<file path="src/rtl/spi_slave_rx.sv">
// SPI mode-0 receive deserializer: synchronizes async SCLK/CS_N/MOSI into clk,
// assembles WIDTH-bit words MSB first and reports word, bit index and framing errors.
module spi_slave_rx #(
  parameter int WIDTH       = 16,
  parameter int CNT_W       = 4,
  parameter int SYNC_STAGES = 2
) (
  input  logic             clk,
  input  logic             rst,
  input  logic             sclk,
  input  logic             cs_n,
  input  logic             mosi,
  output logic [WIDTH-1:0] data_out,
  output logic             data_valid,
  output logic             frame_err,
  output logic             busy,
  output logic [CNT_W-1:0] bit_cnt
);

  typedef enum logic {
    IDLE,
    SHIFT
  } state_t;

  localparam logic [CNT_W-1:0] LAST_BIT = CNT_W'(WIDTH - 1);

  state_t                 state;
  logic [WIDTH-1:0]       shift;
  logic [SYNC_STAGES-1:0] sclk_sync;
  logic [SYNC_STAGES-1:0] cs_sync;
  logic [SYNC_STAGES-1:0] mosi_sync;
  logic                   sclk_d;
  logic                   cs_d;
  logic [SYNC_STAGES:0]   warm;

  logic sclk_s;
  logic cs_s;
  logic mosi_s;
  logic ready;
  logic sclk_rise;
  logic cs_fall;
  logic cs_rise;
  logic [WIDTH-1:0] shift_next;

  // Synchronizers idle at the bus-idle levels so reset itself never looks like an edge.
  // NOTE: every flop here is reset, including the synchronizer chains; none of this is a RAM.
  always_ff @(posedge clk or posedge rst) begin
    if (rst) begin
      sclk_sync <= '0;
      cs_sync   <= '1;
      mosi_sync <= '0;
      sclk_d    <= 1'b0;
      cs_d      <= 1'b1;
      warm      <= '0;
    end else begin
      // NOTE: non-blocking assignments so each stage takes the previous stage's old value.
      sclk_sync <= {sclk_sync[SYNC_STAGES-2:0], sclk};
      cs_sync   <= {cs_sync[SYNC_STAGES-2:0], cs_n};
      mosi_sync <= {mosi_sync[SYNC_STAGES-2:0], mosi};
      sclk_d    <= sclk_s;
      cs_d      <= cs_s;
      warm      <= {warm[SYNC_STAGES-1:0], 1'b1};
    end
  end

  assign sclk_s = sclk_sync[SYNC_STAGES-1];
  assign cs_s   = cs_sync[SYNC_STAGES-1];
  assign mosi_s = mosi_sync[SYNC_STAGES-1];

  // A cs_n held low through reset release would ripple out as a false falling edge;
  // frames may only start once the chain has flushed.
  assign ready = warm[SYNC_STAGES];

  assign sclk_rise  = sclk_s & ~sclk_d;
  assign cs_fall    = ~cs_s & cs_d;
  assign cs_rise    = cs_s & ~cs_d;
  assign shift_next = {shift[WIDTH-2:0], mosi_s};

  always_ff @(posedge clk or posedge rst) begin
    if (rst) begin
      state      <= IDLE;
      shift      <= '0;
      data_out   <= '0;
      data_valid <= 1'b0;
      frame_err  <= 1'b0;
      busy       <= 1'b0;
      bit_cnt    <= '0;
    end else begin
      data_valid <= 1'b0;
      frame_err  <= 1'b0;
      unique case (state)
        IDLE: begin
          busy    <= 1'b0;
          bit_cnt <= '0;
          if (cs_fall && ready) begin
            state <= SHIFT;
            busy  <= 1'b1;
            shift <= '0;
          end
        end
        SHIFT: begin
          // cs_rise takes priority, so a coincident sclk edge is dropped with the partial word.
          if (cs_rise) begin
            state     <= IDLE;
            busy      <= 1'b0;
            bit_cnt   <= '0;
            shift     <= '0;
            frame_err <= (bit_cnt != '0);
          end else if (sclk_rise && !cs_s) begin
            shift <= shift_next;
            if (bit_cnt == LAST_BIT) begin
              data_out   <= shift_next;
              data_valid <= 1'b1;
              bit_cnt    <= '0;
            end else begin
              bit_cnt <= bit_cnt + CNT_W'(1);
            end
          end
        end
        default: state <= IDLE;
      endcase
    end
  end

endmodule
</file>
<file path="config.mk">
export PLATFORM = asap7
export DESIGN_NAME = spi_slave_rx
export DESIGN_NICKNAME = d
export VERILOG_FILES = /design/src/rtl/spi_slave_rx.sv
export SDC_FILE = /design/constraint.sdc
export NUM_CORES = 1
export LEC_CHECK = 0
export ABC_AREA = 1
export CORE_UTILIZATION = 60
export CORNER = TC
export DETAILED_ROUTE_END_ITERATION = 7
export DONT_BUFFER_PORTS = 1
export PLACE_DENSITY = 0.78
export RECOVER_POWER = 50
export SLEW_MARGIN = 20
export SYNTH_ARGS = -nofsm -noshare
export SYNTH_HDL_FRONTEND = slang
export SYNTH_SLANG_ARGS = --single-unit
</file>
<file path="constraint.sdc">
# times in ps, capacitances in fF
create_clock -name clk -period 350 [get_ports clk]
set_input_delay 105 -clock clk [delete_from_list [all_inputs] [get_ports clk]]
set_output_delay 105 -clock clk [all_outputs]
set_load 0.5 [all_outputs]
</file>
<file path="asap7_excerpts/config.mk">
# From asap7/config.mk (excerpt)
# A value set with ?= is a default, which the design's own settings replace.
export DONT_USE_CELLS          = *x1p*_ASAP7* *xp*_ASAP7*
export DONT_USE_CELLS          += SDF* ICG*
export MIN_ROUTING_LAYER       ?= M2
export MIN_CLK_ROUTING_LAYER   ?= M4
export MAX_ROUTING_LAYER       ?= M7
</file>
<file path="asap7_excerpts/tech.lef">
# From asap7/lef/asap7_tech_1x_201209.lef (excerpt)
LAYER M1
  TYPE ROUTING ;
  DIRECTION VERTICAL ;
  PITCH 0.036 ;
  WIDTH 0.018 ;
END M1
LAYER M2
  TYPE ROUTING ;
  DIRECTION HORIZONTAL ;
  WIDTH 0.018 ;
  PITCH 0.045 0.036 ;
END M2
LAYER M3
  TYPE ROUTING ;
  DIRECTION VERTICAL ;
  PITCH 0.036 ;
  WIDTH 0.018 ;
END M3
LAYER M4
  TYPE ROUTING ;
  DIRECTION HORIZONTAL ;
  PITCH 0.048 ;
  WIDTH 0.024 ;
END M4
LAYER M5
  TYPE ROUTING ;
  DIRECTION VERTICAL ;
  PITCH 0.048 ;
  WIDTH 0.024 ;
END M5
LAYER M6
  TYPE ROUTING ;
  DIRECTION HORIZONTAL ;
  PITCH 0.064 ;
  WIDTH 0.032 ;
END M6
LAYER M7
  TYPE ROUTING ;
  DIRECTION VERTICAL ;
  PITCH 0.064 ;
  WIDTH 0.032 ;
  TYPE ROUTING ;
  DIRECTION VERTICAL ;
END M7
# From asap7/lef/asap7sc7p5t_28_R_1x_220121a.lef (excerpt)
SITE asap7sc7p5t
  CLASS CORE ;
  SIZE 0.054 BY 0.270 ;
END asap7sc7p5t
</file>
<file path="asap7_excerpts/setRC.tcl">
# From asap7/setRC.tcl (excerpt)
# Resistance in kohm and capacitance in fF, per um of wire. Final timing uses extracted values instead.
set_layer_rc -layer M2 -resistance 4.62311E-02 -capacitance 1.84542E-01
set_layer_rc -layer M3 -resistance 3.63251E-02 -capacitance 1.53955E-01
set_layer_rc -layer M4 -resistance 2.03083E-02 -capacitance 1.89434E-01
set_layer_rc -layer M5 -resistance 1.93005E-02 -capacitance 1.71593E-01
set_layer_rc -layer M6 -resistance 1.18619E-02 -capacitance 1.76146E-01
set_layer_rc -layer M7 -resistance 1.25311E-02 -capacitance 1.47030E-01
set_wire_rc -signal -resistance 3.23151E-02 -capacitance 1.73323E-01
set_wire_rc -clock -resistance 5.13971E-02 -capacitance 1.44549E-01
</file>
<file path="asap7_excerpts/cells.lib">
/* An excerpt, not the whole library; the values are those that the flow read. Cells: for some kinds
   of gate, the type with the most total area after synthesis of the first run. Some cells of the
   worst setup path after synthesis of the first run are included. Some of that path's arcs have
   their delay table, in full. Units and nominal conditions, the same in each file, are given once.
   Everything else is left out. */
/* asap7/lib/NLDM/asap7sc7p5t_INVBUF_RVT_TT_nldm_220122.lib.gz */
library (asap7sc7p5t_INVBUF_RVT_TT_nldm_211120) {
  delay_model : table_lookup;
  capacitive_load_unit (1,ff);
  leakage_power_unit : "1pW";
  time_unit : "1ps";
  voltage_unit : "1V";
  nom_temperature : 25;
  nom_voltage : 0.7;
  operating_conditions (PVT_0P7V_25C) {
    process : 1;
    temperature : 25;
    voltage : 0.7;
  }
  lu_table_template (delay_template_7x7_x1) {
    variable_1 : input_net_transition;
    variable_2 : total_output_net_capacitance;
  }
  cell (BUFx2_ASAP7_75t_R) {
    area : 0.0729;
    pin (Y) {
      direction : output;
      function : "A";
      timing () {
        related_pin : "A";
        timing_sense : positive_unate;
        timing_type : combinational;
        cell_rise (delay_template_7x7_x1) {
          index_1 ("5, 10, 20, 40, 80, 160, 320");
          index_2 ("1.44, 2.88, 5.76, 11.52, 23.04, 46.08, 92.16");
          values ( \
            "17.1391, 20.4947, 26.5415, 38.1179, 60.9729, 106.576, 197.685", \
            "18.9382, 22.2233, 28.3809, 39.8884, 62.7182, 108.327, 199.436", \
            "22.2077, 25.515, 31.5351, 43.0399, 65.9169, 111.526, 202.637", \
            "27.6291, 31.04, 37.1229, 48.6769, 71.4952, 117.088, 208.215", \
            "34.9755, 38.488, 44.615, 56.2311, 79.1033, 124.755, 215.846", \
            "44.65, 48.4698, 54.6971, 66.3408, 89.2373, 135.164, 226.117", \
            "56.8816, 61.3067, 67.9985, 79.7046, 102.412, 148.057, 239.265" \
          );
        }
      }
    }
    pin (A) {
      direction : input;
      capacitance : 0.534279;
    }
  }
  cell (INVx1_ASAP7_75t_R) {
    area : 0.04374;
    leakage_power () {
      value : 51.1588;
    }
    pin (Y) {
      direction : output;
      function : "!A";
    }
    pin (A) {
      direction : input;
      capacitance : 0.619928;
    }
  }
}
/* asap7/lib/NLDM/asap7sc7p5t_OA_RVT_TT_nldm_211120.lib.gz */
library (asap7sc7p5t_OA_RVT_TT_nldm_211120) {
  lu_table_template (delay_template_7x7_x1) {
    variable_1 : input_net_transition;
    variable_2 : total_output_net_capacitance;
  }
  cell (OAI21x1_ASAP7_75t_R) {
    area : 0.11664;
    leakage_power () {
      value : 140.085;
    }
    pin (Y) {
      direction : output;
      function : "(!A1 * !A2) + (!B)";
      timing () {
        related_pin : "A2";
        timing_sense : negative_unate;
        timing_type : combinational;
        cell_rise (delay_template_7x7_x1) {
          index_1 ("5, 10, 20, 40, 80, 160, 320");
          index_2 ("0.72, 1.44, 2.88, 5.76, 11.52, 23.04, 46.08");
          values ( \
            "10.3322, 13.1683, 18.7966, 29.9517, 52.2451, 96.7766, 185.788", \
            "11.6909, 14.5349, 20.1832, 31.3675, 53.6559, 98.1501, 187.188", \
            "14.1583, 17.2087, 22.8561, 34.0502, 56.3046, 100.952, 189.98", \
            "17.7709, 21.4119, 27.9083, 39.3948, 61.8334, 106.403, 195.057", \
            "22.9054, 27.3503, 35.5232, 49.1045, 72.5953, 117.166, 206.036", \
            "29.9966, 36.0839, 46.4939, 63.1631, 91.4179, 138.746, 228.205", \
            "40.5997, 48.6266, 61.9226, 83.4973, 119.041, 175.968, 270.975" \
          );
        }
      }
    }
    pin (A1) {
      direction : input;
      capacitance : 1.1124;
    }
    pin (A2) {
      direction : input;
      capacitance : 0.952497;
    }
    pin (B) {
      direction : input;
      capacitance : 1.25069;
    }
  }
}
/* asap7/lib/NLDM/asap7sc7p5t_SEQ_RVT_TT_nldm_220123.lib */
library (asap7sc7p5t_SEQ_RVT_TT_nldm_220123) {
  cell (DFFASRHQNx1_ASAP7_75t_R) {
    area : 0.37908;
    leakage_power () {
      value : 288.555;
    }
    pin (QN) {
      direction : output;
      function : "IQN";
    }
    pin (CLK) {
      direction : input;
      capacitance : 0.462899;
    }
    pin (D) {
      direction : input;
      capacitance : 0.561679;
    }
    pin (RESETN) {
      direction : input;
      capacitance : 0.73979;
    }
    pin (SETN) {
      direction : input;
      capacitance : 1.07945;
    }
    ff (IQN,IQNN) {
      clear : "!SETN";
      clocked_on : "CLK";
      next_state : "!D";
      preset : "!RESETN";
    }
  }
}
/* asap7/lib/NLDM/asap7sc7p5t_SIMPLE_RVT_TT_nldm_211120.lib.gz */
library (asap7sc7p5t_SIMPLE_RVT_TT_nldm_211120) {
  lu_table_template (delay_template_7x7_x1) {
    variable_1 : input_net_transition;
    variable_2 : total_output_net_capacitance;
  }
  cell (NAND3x1_ASAP7_75t_R) {
    area : 0.16038;
    leakage_power () {
      value : 116.986;
    }
    pin (Y) {
      direction : output;
      function : "(!A) + (!B) + (!C)";
      timing () {
        related_pin : "A";
        timing_sense : negative_unate;
        timing_type : combinational;
        cell_fall (delay_template_7x7_x1) {
          index_1 ("5, 10, 20, 40, 80, 160, 320");
          index_2 ("0.72, 1.44, 2.88, 5.76, 11.52, 23.04, 46.08");
          values ( \
            "7.00636, 9.10444, 13.1814, 21.2321, 37.3035, 69.4216, 133.634", \
            "8.51117, 10.5822, 14.6369, 22.7354, 38.8542, 70.974, 135.207", \
            "10.548, 13.2876, 17.7969, 25.8329, 41.9126, 73.9065, 138.127", \
            "13.0771, 16.8545, 22.8364, 32.2364, 48.2353, 80.3468, 144.316", \
            "15.7842, 20.8201, 29.0211, 41.6064, 60.9784, 93.1158, 156.771", \
            "18.0576, 25.0637, 36.195, 53.3133, 79.241, 117.729, 181.637", \
            "19.0048, 28.351, 43.2832, 66.4655, 101.282, 153.941, 232.671" \
          );
        }
      }
    }
    pin (A) {
      direction : input;
      capacitance : 1.29358;
    }
    pin (B) {
      direction : input;
      capacitance : 1.26033;
    }
    pin (C) {
      direction : input;
      capacitance : 1.208;
    }
  }
  cell (NOR2x1_ASAP7_75t_R) {
    area : 0.08748;
    leakage_power () {
      value : 82.0628;
    }
    pin (Y) {
      direction : output;
      function : "(!A * !B)";
    }
    pin (A) {
      direction : input;
      capacitance : 1.00136;
    }
    pin (B) {
      direction : input;
      capacitance : 1.01718;
    }
  }
}
</file>
After elaboration in Yosys (flattened, before gate mapping) --
Cells that the tools add are included.
Storage, ports and cells: output and inout bits 23, bits in registers 50
Cells by class: eq/ne operators 4, bitwise operators 8, reductions and logical operators 6, mux-type cells 19, $add $sub $neg 1
Operator list (number):
- $mux 15 | 3
- $pmux 15 s2 | 1
- $mux 4 | 3
- $mux 1 | 9
- $pmux 4 s2 | 1
- $not 1->1 | 5
- $add 4x1->4 const B | 1
- $eq 4x4->1 const B | 1
- $pmux 1 s2 | 2
- $reduce_and 4->1 | 1
- $reduce_bool 4->1 | 1
- $and 1x1->1 | 3
- $ne 3x1->1 const B | 1
- $logic_and 1x1->1 | 2
- $ne 2x1->1 const B | 1
- $ne 2x2->1 const B | 1
- $reduce_and 2->1 | 1
- $logic_not 1->1 | 1

Depth between registers and ports, before layout --
Gate-level depths: netlist of the first run.
depth in word-level cells 6, depth in mapped cells 7, gate-level depth less buffers 5

Least setup slack after synthesis of the first run --
Ideal clock, no wire load.
kind reg-to-reg, start point reg bit_cnt[0], end point reg bit_cnt[3], library setup time 23.5 ps, data required time 326.5 ps, path slack 105.1 ps, buffers on the path 1, stages on the path, launching flop included 6, period minus slack after synthesis 244.9 ps, data arrival time 221.4 ps, cells stage by stage DFFASRHQNx1 > NOR2x1 > NAND2x2 > BUFx2 > NAND3x1 > OAI21x1
Between the ends: longest elaborated chain between the ends 5, elaborated cells between the ends (all ways) 6, classes of those cells add/sub (1); eq/ne (1); mux (4)
Ends and longest elaborated chain:
- from (decl) | line 17 | output logic [CNT_W-1:0] bit_cnt
- from (signal assigned) | line 116 | bit_cnt <= bit_cnt + CNT_W'(1);
- $add 4x1->4 / $eq 4x4->1 (equally long branches) | line 116, 111
- $mux 4 (*) | line 111 | if (bit_cnt == LAST_BIT) begin
- $mux 4 (*) | line 109 | end else if (sclk_rise && !cs_s) begin
- $mux 4 (*) | line 103 | if (cs_rise) begin
- $pmux 4 s2 (*) | line 91 | unique case (state)
Every way passes the cells marked *; elsewhere a longest branch is shown, timed or not. The select of a mux whose other input is x is not followed. A chain may end at the register's enable or synchronous reset.

Worst setup path in the final report of the first run --
start point reg cs_sync[1], end point reg shift[6]
Between the ends: longest elaborated chain between the ends 5, elaborated cells between the ends (all ways) 11, classes of those cells eq/ne (2); mux (2); bitwise (3); reduce/logical (4)
Ends and longest elaborated chain:
- from (decl) | line 30 | logic [SYNC_STAGES-1:0] cs_sync;
- from (signal assigned) | line 58 | cs_sync <= {cs_sync[SYNC_STAGES-2:0], cs_n};
- $not 1->1 | line 75 | assign cs_fall = ~cs_s & cs_d;
- $and 1x1->1 | line 75
- $logic_and 1x1->1 | line 95 | if (cs_fall && ready) begin
- $ne 2x2->1 (no source line)
- $reduce_and 2->1 (no source line)
- to (signal assigned) | line 110 | shift <= shift_next;
- to (decl) | line 28 | logic [WIDTH-1:0] shift;
Parallel ways exist; a longest one is shown, timed or not.

Cells and area after synthesis of the first run, for the excerpt's cell types --
Instances and area:
- DFFASRHQNx1 | number 50, area of all instances 18.954 um2
- NAND3x1 | number 33, area of all instances 5.293 um2
- OAI21x1 | number 35, area of all instances 4.082 um2
- INVx1 | number 46, area of all instances 2.012 um2
- NOR2x1 | number 21, area of all instances 1.837 um2
- BUFx2 | number 3, area of all instances 0.219 um2
- other types (17) | number 68, area of all instances 6.678 um2
- total | number 256, area of all instances 39.074 um2

Slew, load and delay along the worst setup path after synthesis of the first run --
Ideal clock, no wire load.
Start of the path: kind reg-to-reg, launch clock arrival 0.0 ps
Arcs:
- DFFASRHQNx1 | arc CLK to QN, edges rise to rise, input transition 0.0 ps, fanout 4, load capacitance 3.17 fF, cell delay 64.7 ps
- NOR2x1 | arc A to Y, edges rise to fall, input transition 41.7 ps, fanout 4, load capacitance 4.52 fF, cell delay 34.1 ps
- NAND2x2 | arc A to Y, edges fall to rise, input transition 40.7 ps, fanout 9, load capacitance 10.66 fF, cell delay 42.2 ps
- BUFx2 | arc A to Y, edges rise to rise, input transition 57.4 ps, fanout 10, load capacitance 11.30 fF, cell delay 51.5 ps
- NAND3x1 | arc A to Y, edges rise to fall, input transition 53.3 ps, fanout 1, load capacitance 0.95 fF, cell delay 15.3 ps
- OAI21x1 | arc A2 to Y, edges fall to rise, input transition 20.0 ps, fanout 1, load capacitance 0.56 fF, cell delay 13.5 ps
End of the path: data arrival time 221.4 ps, data required time 326.5 ps, path slack 105.1 ps

==> results by group, run 1 <==
STA
  – Number of pins exceeding their max-slew limit in the final report: 0
  – Endpoints failing hold: 0
  – Final worst path period need: 289 ps
  – Final number of setup-violating endpoints: 0
  – Transition time at the pin with the least slew margin: 236 ps
  – Max-slew headroom at the worst pin: 26.4%
  – Final setup slack of the worst path: 61.1 ps
  – Setup skew after layout: 6.63 ps
  – Maximum achievable frequency: 3460 MHz
  – Final period utilization: 82.5%
  – Unrepaired setup endpoints after global routing: false
  – Setup total negative slack: 0 ps

Logic synthesis
  – Top FF cell, synth: DFFASRHQNx1
  – Post-synthesis share of cell area spent on full adders, half adders and majority gates: 0%
  – Post-Syn Instances: 256
  – Share of the yosys chip area belonging to registers: 48.5%
  – Most numerous cell types in the synthesized netlist: DFFASRHQNx1, INVx1, NAND2x1, OAI21x1, NAND3x1
  – Fraction of the mapped netlist area in simple logic gates: 30.1%
  – Number of warnings reported in the yosys synthesis log: 1
  – Count leader, synth: DFFASRHQNx1
  – Netlist area before placement: 39.1 um2
  – Cell variety after synth: 23
  – Compound-Gate Fraction of Synth Area: 12.3%
  – Number of flip-flops and latches in the synthesized netlist: 50
  – Dominant combinational cell family by area after synthesis: simple AND/OR/NAND/NOR gates
  – Dominant cell type by area after synthesis: DFFASRHQNx1
  – Async set-or-reset flop fraction in the synthesized netlist: 100%
  – Share of Yosys cell area claimed by the top area cell type: 48.5%
  – Leading post-synthesis cells by cell area: DFFASRHQNx1, NAND3x1, OAI21x1
  – Average cell area after synthesis: 0.153 um2
  – XOR/XNOR Fraction of Synth Area: 0%

Finish
  – Post-route cell area: 43.1 um2
  – Share of cells above drive strength 1: 8.74%
  – Final instance count without filler cells: 367
  – Post-Route Utilization: 68.8%
  – Total number of nets in the final design: 314
  – Fillers: 319
  – # diodes: 0
  – Area Overhead vs Synth: 10.2%

Floorplanning
  – Effective utilization at floorplan: 62.4%
  – Die height: 10.1 um
  – Top-level I/O count: 28
  – Die footprint: 101 um2
  – Area of the core: 62.6 um2
  – Die width: 10.1 um
  – Row Count: 29

Worst setup path
  – Crit Path Category: reg2reg
  – Crit Path Max Fanout: 16
  – Register-to-Register Path Depth: 5
  – RR Endpoint: shift[6]
  – Setup crit end kind: flop
  – Critical register-to-register path startpoint: cs_sync[1]
  – Crit path required time: 387 ps
  – Setup slack on the worst flop-to-flop path: 61 ps
  – CP Data Arrival Time: 326 ps
  – Crit start category: flop

Worst hold path
  – Endpoint with the worst hold slack: cs_sync[0]
  – Worst Hold Path Cells: 0
  – Hold path startpoint: cs_n
  – HP Class: in2reg

Clock tree
  – PostCTS Resize Cnt: 0
  – CTS H-tree lvls: 2
  – Clk root buf: BUFx2
  – Clock buffer depth: 2
  – Clock net sink count: 50
  – Cts-stage hold buffer count: 0
  – Number of clock buffers inserted by TritonCTS: 5
  – Clock tree from TritonCTS: done
  – Clock latency on the worst-skew pair: 57 ps
  – Number of setup buffers added after CTS: 0
  – Clock-pin slew of the registers on the worst-case setup and hold paths: 42 ps

Drt
  – Number of design rule violations left after detail routing: 0
  – Routed vias: 2203
  – Wire length after detailed routing: 554 um
  – Initial DRT Pass Iterations: 4
  – M4 layer wire length in the routed design: 64 um
  – Antenna violation net count after detailed routing: 0
  – Post-DR vias/cell: 6.00
  – M2 Routed Length: 214 um
  – M3 WL post-DR: 261 um
  – Initial drt markers: 82
  – Average routed wire per standard cell: 1.51 um

Pwr
  – Power Density: 5260 mW/mm2
  – Leakage: 24.4 nW
  – Worst voltage drop across the vdd grid: 0.00235 V

Place
  – Placed standard-cell area: 42.5 um2
  – Final estimated routing congestion in global placement: 0.526
  – Placed cell count: 360
  – Final HPWL DP: 417 um
  – Buffers added on ports: 0
  – Worst setup timing slack at the placement stage: 66.6 ps

GRT
  – Wire length of the first global-routing pass: 938 um
  – Combined global-route utilization of all metal layers: 7.22%
  – Vias in the first global route: 2010
  – Maximum number of pins on one net before global-route repair: 27
  – Total grt overflow: 0

Job
  – Number of max-cap violations: 0

Status
  – Outcome: finished, final reports clean
[metrics by stage]
step                power (W)  hold slack [ps]
finish               0.000227             23.0
global route         0.000234             17.6
CTS                  0.000227             21.8
detailed placement   0.000154             47.5
global placement     0.000153             47.1
floorplan            0.000151             46.6
[worst max path at each step]
stage	from	endpoint	slack, ps	cells after the start
after floorplan	rst	cs_d	49	1
after global placement	cs_sync[1]	shift[6]	73	5
after global routing	cs_sync[1]	shift[6]	49	5
after detailed placement	cs_sync[1]	shift[6]	67	5
after CTS	cs_sync[1]	shift[6]	61	5
final	cs_sync[1]	shift[6]	61	5
[cells by family (layout without fill, tap and decap cells)]
family                 count (synthesis)  in the layout
flip-flops                            50             50
AND/OR/NAND/NOR                      101            101
AO/OA/AOI/OAI                         42             42
other                                  1             51
buffers and inverters                 62             65
[worst max-delay path, stage by stage, from the launching register on]
cell,delay [ps]
DFFASRHQNx1,100
NAND2x2,32
NOR2x1,37
NOR2x2,58
OAI21x1,21
NAND2x1,17
[flip-flops by register name (all words and copies together), names as in the netlist]
name,count
data_out,16
sclk_sync,2
shift,15
warm,3
cs_d,1
data_valid,1
sclk_d,1
mosi_sync,2
bit_cnt,4
cs_sync,2
state,1
frame_err,1
busy,1
[power breakdown]
part / leakage, nW / switching, W / total, W / internal, W
sequential: 7.50 / 0.00000410 / 0.000109 / 0.000105
combinational: 16.3 / 0.0000332 / 0.0000405 / 0.00000731
clock: 0.657 / 0.0000515 / 0.0000770 / 0.0000255
total: 24.4 / 0.0000888 / 0.000227 / 0.000138
[layer usage]
metal  vias up  share of wire [%]  track usage (%)
M7           -                  0                0
M6           0                  0                0
M5           0                2.5             2.11
M4          16                 12             2.35
M3         119                 47             13.8
M2        1230                 39             17.3
M1         838                  -                -
[cells in the final DEF, fill, tap and decap left out]
master	n
BUFx3	4
NOR2x1	21
NOR2x2	1
INVx1	46
OR3x1	1
DFFASRHQNx1	50
BUFx6f	1
NAND2x2	4
INVx4	1
INVx2	2
AND3x1	2
NAND3x1	33
BUFx8	1
INVx3	3
AO21x1	3
AOI21x1	4
OAI21x1	35
AND4x1	1
NOR3x2	1
AND2x2	2
TIEHIx1	51
BUFx2	7
NAND2x1	35
[cell type report]
cell class	count	area, um2	share of cell area [%]
Clock buffer	6	0.539	1.25
Clock inverter	1	0.0729	0.169
Inverter	51	2.36	5.49
Multi-Input combinational cell	143	16.6	38.5
Sequential cell	50	19.0	44.0
Tap cell	58	1.69	3.93
Tie cell	51	2.23	5.18
Timing Repair Buffer	7	0.642	1.49
Note: power is estimated with default switching activity, not from simulation.
==> run 2, diff against run 1 <==
Clock period 350 ps to 300 ps, I/O delays scaled along.
==> run 2 against run 1 <==
Global-route usage is 0.32 points higher. Combinational power is 22% higher. Wire length is 2.3% higher. First-iteration DRC count is 32% lower. Maximum frequency is 6.0% higher. Utilization is 0.61 points higher. Critical endpoint is now shift[4]. Largest power group unchanged. Highest routed layer unchanged.
==> results by group, run 2 (synthesis results as in run 1) <==
Finish
  – Number of flip-flops in the largest register: 16
  – Total number of nets in the final design: 319
  – Area Overhead vs Synth: 11.2%
  – Post-Route Utilization: 69.4%
  – Share of cells above drive strength 1: 10.5%
  – Register with the most flip-flops: data_out
  – # diodes: 0
  – Largest registers: data_out: 16 flops, shift: 15 flops, bit_cnt: 4 flops
  – Most frequent cells in the layout: TIEHIx1, DFFASRHQNx1, INVx1
  – Most common cell after layout, fill and taps aside: TIEHIx1

Pwr
  – Leakage: 25.0 nW
  – Worst voltage drop across the vdd grid: 0.00225 V
  – Total design power: 0.000262 W
  – Power Density: 6030 mW/mm2

Worst setup path
  – CP Data Arrival Time: 311 ps
  – Setup crit end kind: flop
  – Crit start category: flop
  – Crit Path Max Fanout: 16
  – Delay-heaviest family, CP: simple AND/OR/NAND/NOR gates
  – Crit Path Category: reg2reg
  – Biggest cell delay along the critical path: 101 ps
  – Crit-path cells: NAND2x2, NOR2x1, NOR2x2, OAI21x1, NAND2x1
  – Slowest-stage cell, CP: DFFASRHQNx1
  – Combined buffer and inverter count along the critical path: 0
  – Setup slack on the worst flop-to-flop path: 27 ps
  – Crit path required time: 339 ps
  – Critical path startpoint: cs_sync[1]
  – Critical register-to-register path startpoint: cs_sync[1]

Floorplanning
  – Effective utilization at floorplan: 62.4%
  – Top-level I/O count: 28
  – Die width: 10.1 um
  – Area of the core: 62.6 um2
  – Row Count: 29
  – Die footprint: 101 um2
  – Die height: 10.1 um

STA
  – Final number of setup-violating endpoints: 0
  – Unrepaired setup endpoints after global routing: false
  – Transition time at the pin with the least slew margin: 268 ps
  – Setup total negative slack: 0 ps
  – Number of pins exceeding their max-slew limit in the final report: 0
  – Final worst path period need: 273 ps
  – Final period utilization: 90.8%
  – Endpoints failing hold: 0
  – Maximum achievable frequency: 3670 MHz
  – Setup skew after layout: 6.45 ps
  – Final Hold Slack: 6.39 ps
  – Max-slew headroom at the worst pin: 16.4%

Clock tree
  – Clock latency on the worst-skew pair: 58 ps
  – Number of setup buffers added after CTS: 0
  – Clock net sink count: 50
  – Clock tree from TritonCTS: done
  – Cts-stage hold buffer count: 0
  – Clock buffer depth: 2
  – PostCTS Resize Cnt: 0
  – Number of clock buffers inserted by TritonCTS: 5
  – Clk root buf: BUFx2
  – CTS H-tree lvls: 2
  – Clock-pin slew of the registers on the worst-case setup and hold paths: 46 ps

GRT
  – Maximum number of pins on one net before global-route repair: 31
  – Total grt overflow: 0
  – Vias in the first global route: 2059
  – Combined global-route utilization of all metal layers: 7.54%
  – Wire length of the first global-routing pass: 975 um

Drt
  – Number of design rule violations left after detail routing: 0
  – Initial DRT Pass Iterations: 2
  – Average routed wire per standard cell: 1.52 um
  – Wire length after detailed routing: 567 um
  – Initial drt markers: 56
  – Post-DR vias/cell: 5.92
  – Routed vias: 2208
  – Antenna violation net count after detailed routing: 0

Worst hold path
  – HP Class: in2reg
  – Hold path startpoint: mosi

Job
  – Number of max-cap violations: 0

Place
  – Final HPWL DP: 416 um
  – Final estimated routing congestion in global placement: 0.548
  – Buffers added on ports: 0

Status
  – Outcome: finished, final reports clean
## run 2: layout make-up
cell class	count	area [um2]
flip-flops and latches	50	19.0
well taps	58	1.69
inverters	51	2.36
repair buffers	12	1.04
clock buffers	6	0.437
clock inverters	2	0.160
fillers	340	19.1
multi-input cells	143	16.6
tie cells	51	2.23
## run 2: worst paths after layout
check	to	cells after the start
worst min register to register	warm[2]	1
worst max-delay path	shift[4]	5
min in group asynchronous	data_out[5]	1
max in group asynchronous	shift[5]	2
worst max register to register	shift[4]	5
worst min-delay path	mosi_sync[0]	0
## run 2: power by group
part	switching, W	leakage [nW]	internal (W)
registers	0.00000413	7.50	0.000122
logic	0.0000399	16.9	0.00000942
clock network	0.0000626	0.588	0.0000234
total	0.000107	25.0	0.000155
## run 2: metal layers
layer | vias to the layer above | global-route usage (%) | wire length, um
M1 | 849 | - | -
M2 | 1247 | 19.3 | 238
M3 | 96 | 13.9 | 260
M4 | 16 | 2.27 | 54
M5 | 0 | 1.65 | 14
M6 | 0 | 0 | 0
M7 | - | 0 | 0
## run 2: per-stage QoR
stage,cell area (um2),cells,worst slack (ps)
finish,43.4,373,27.5
CTS,43.4,371,29.1
detailed placement,42.8,363,35.1
global placement,42.8,363,39.4
floorplan,41.3,306,14.3
global route,43.4,373,17.9
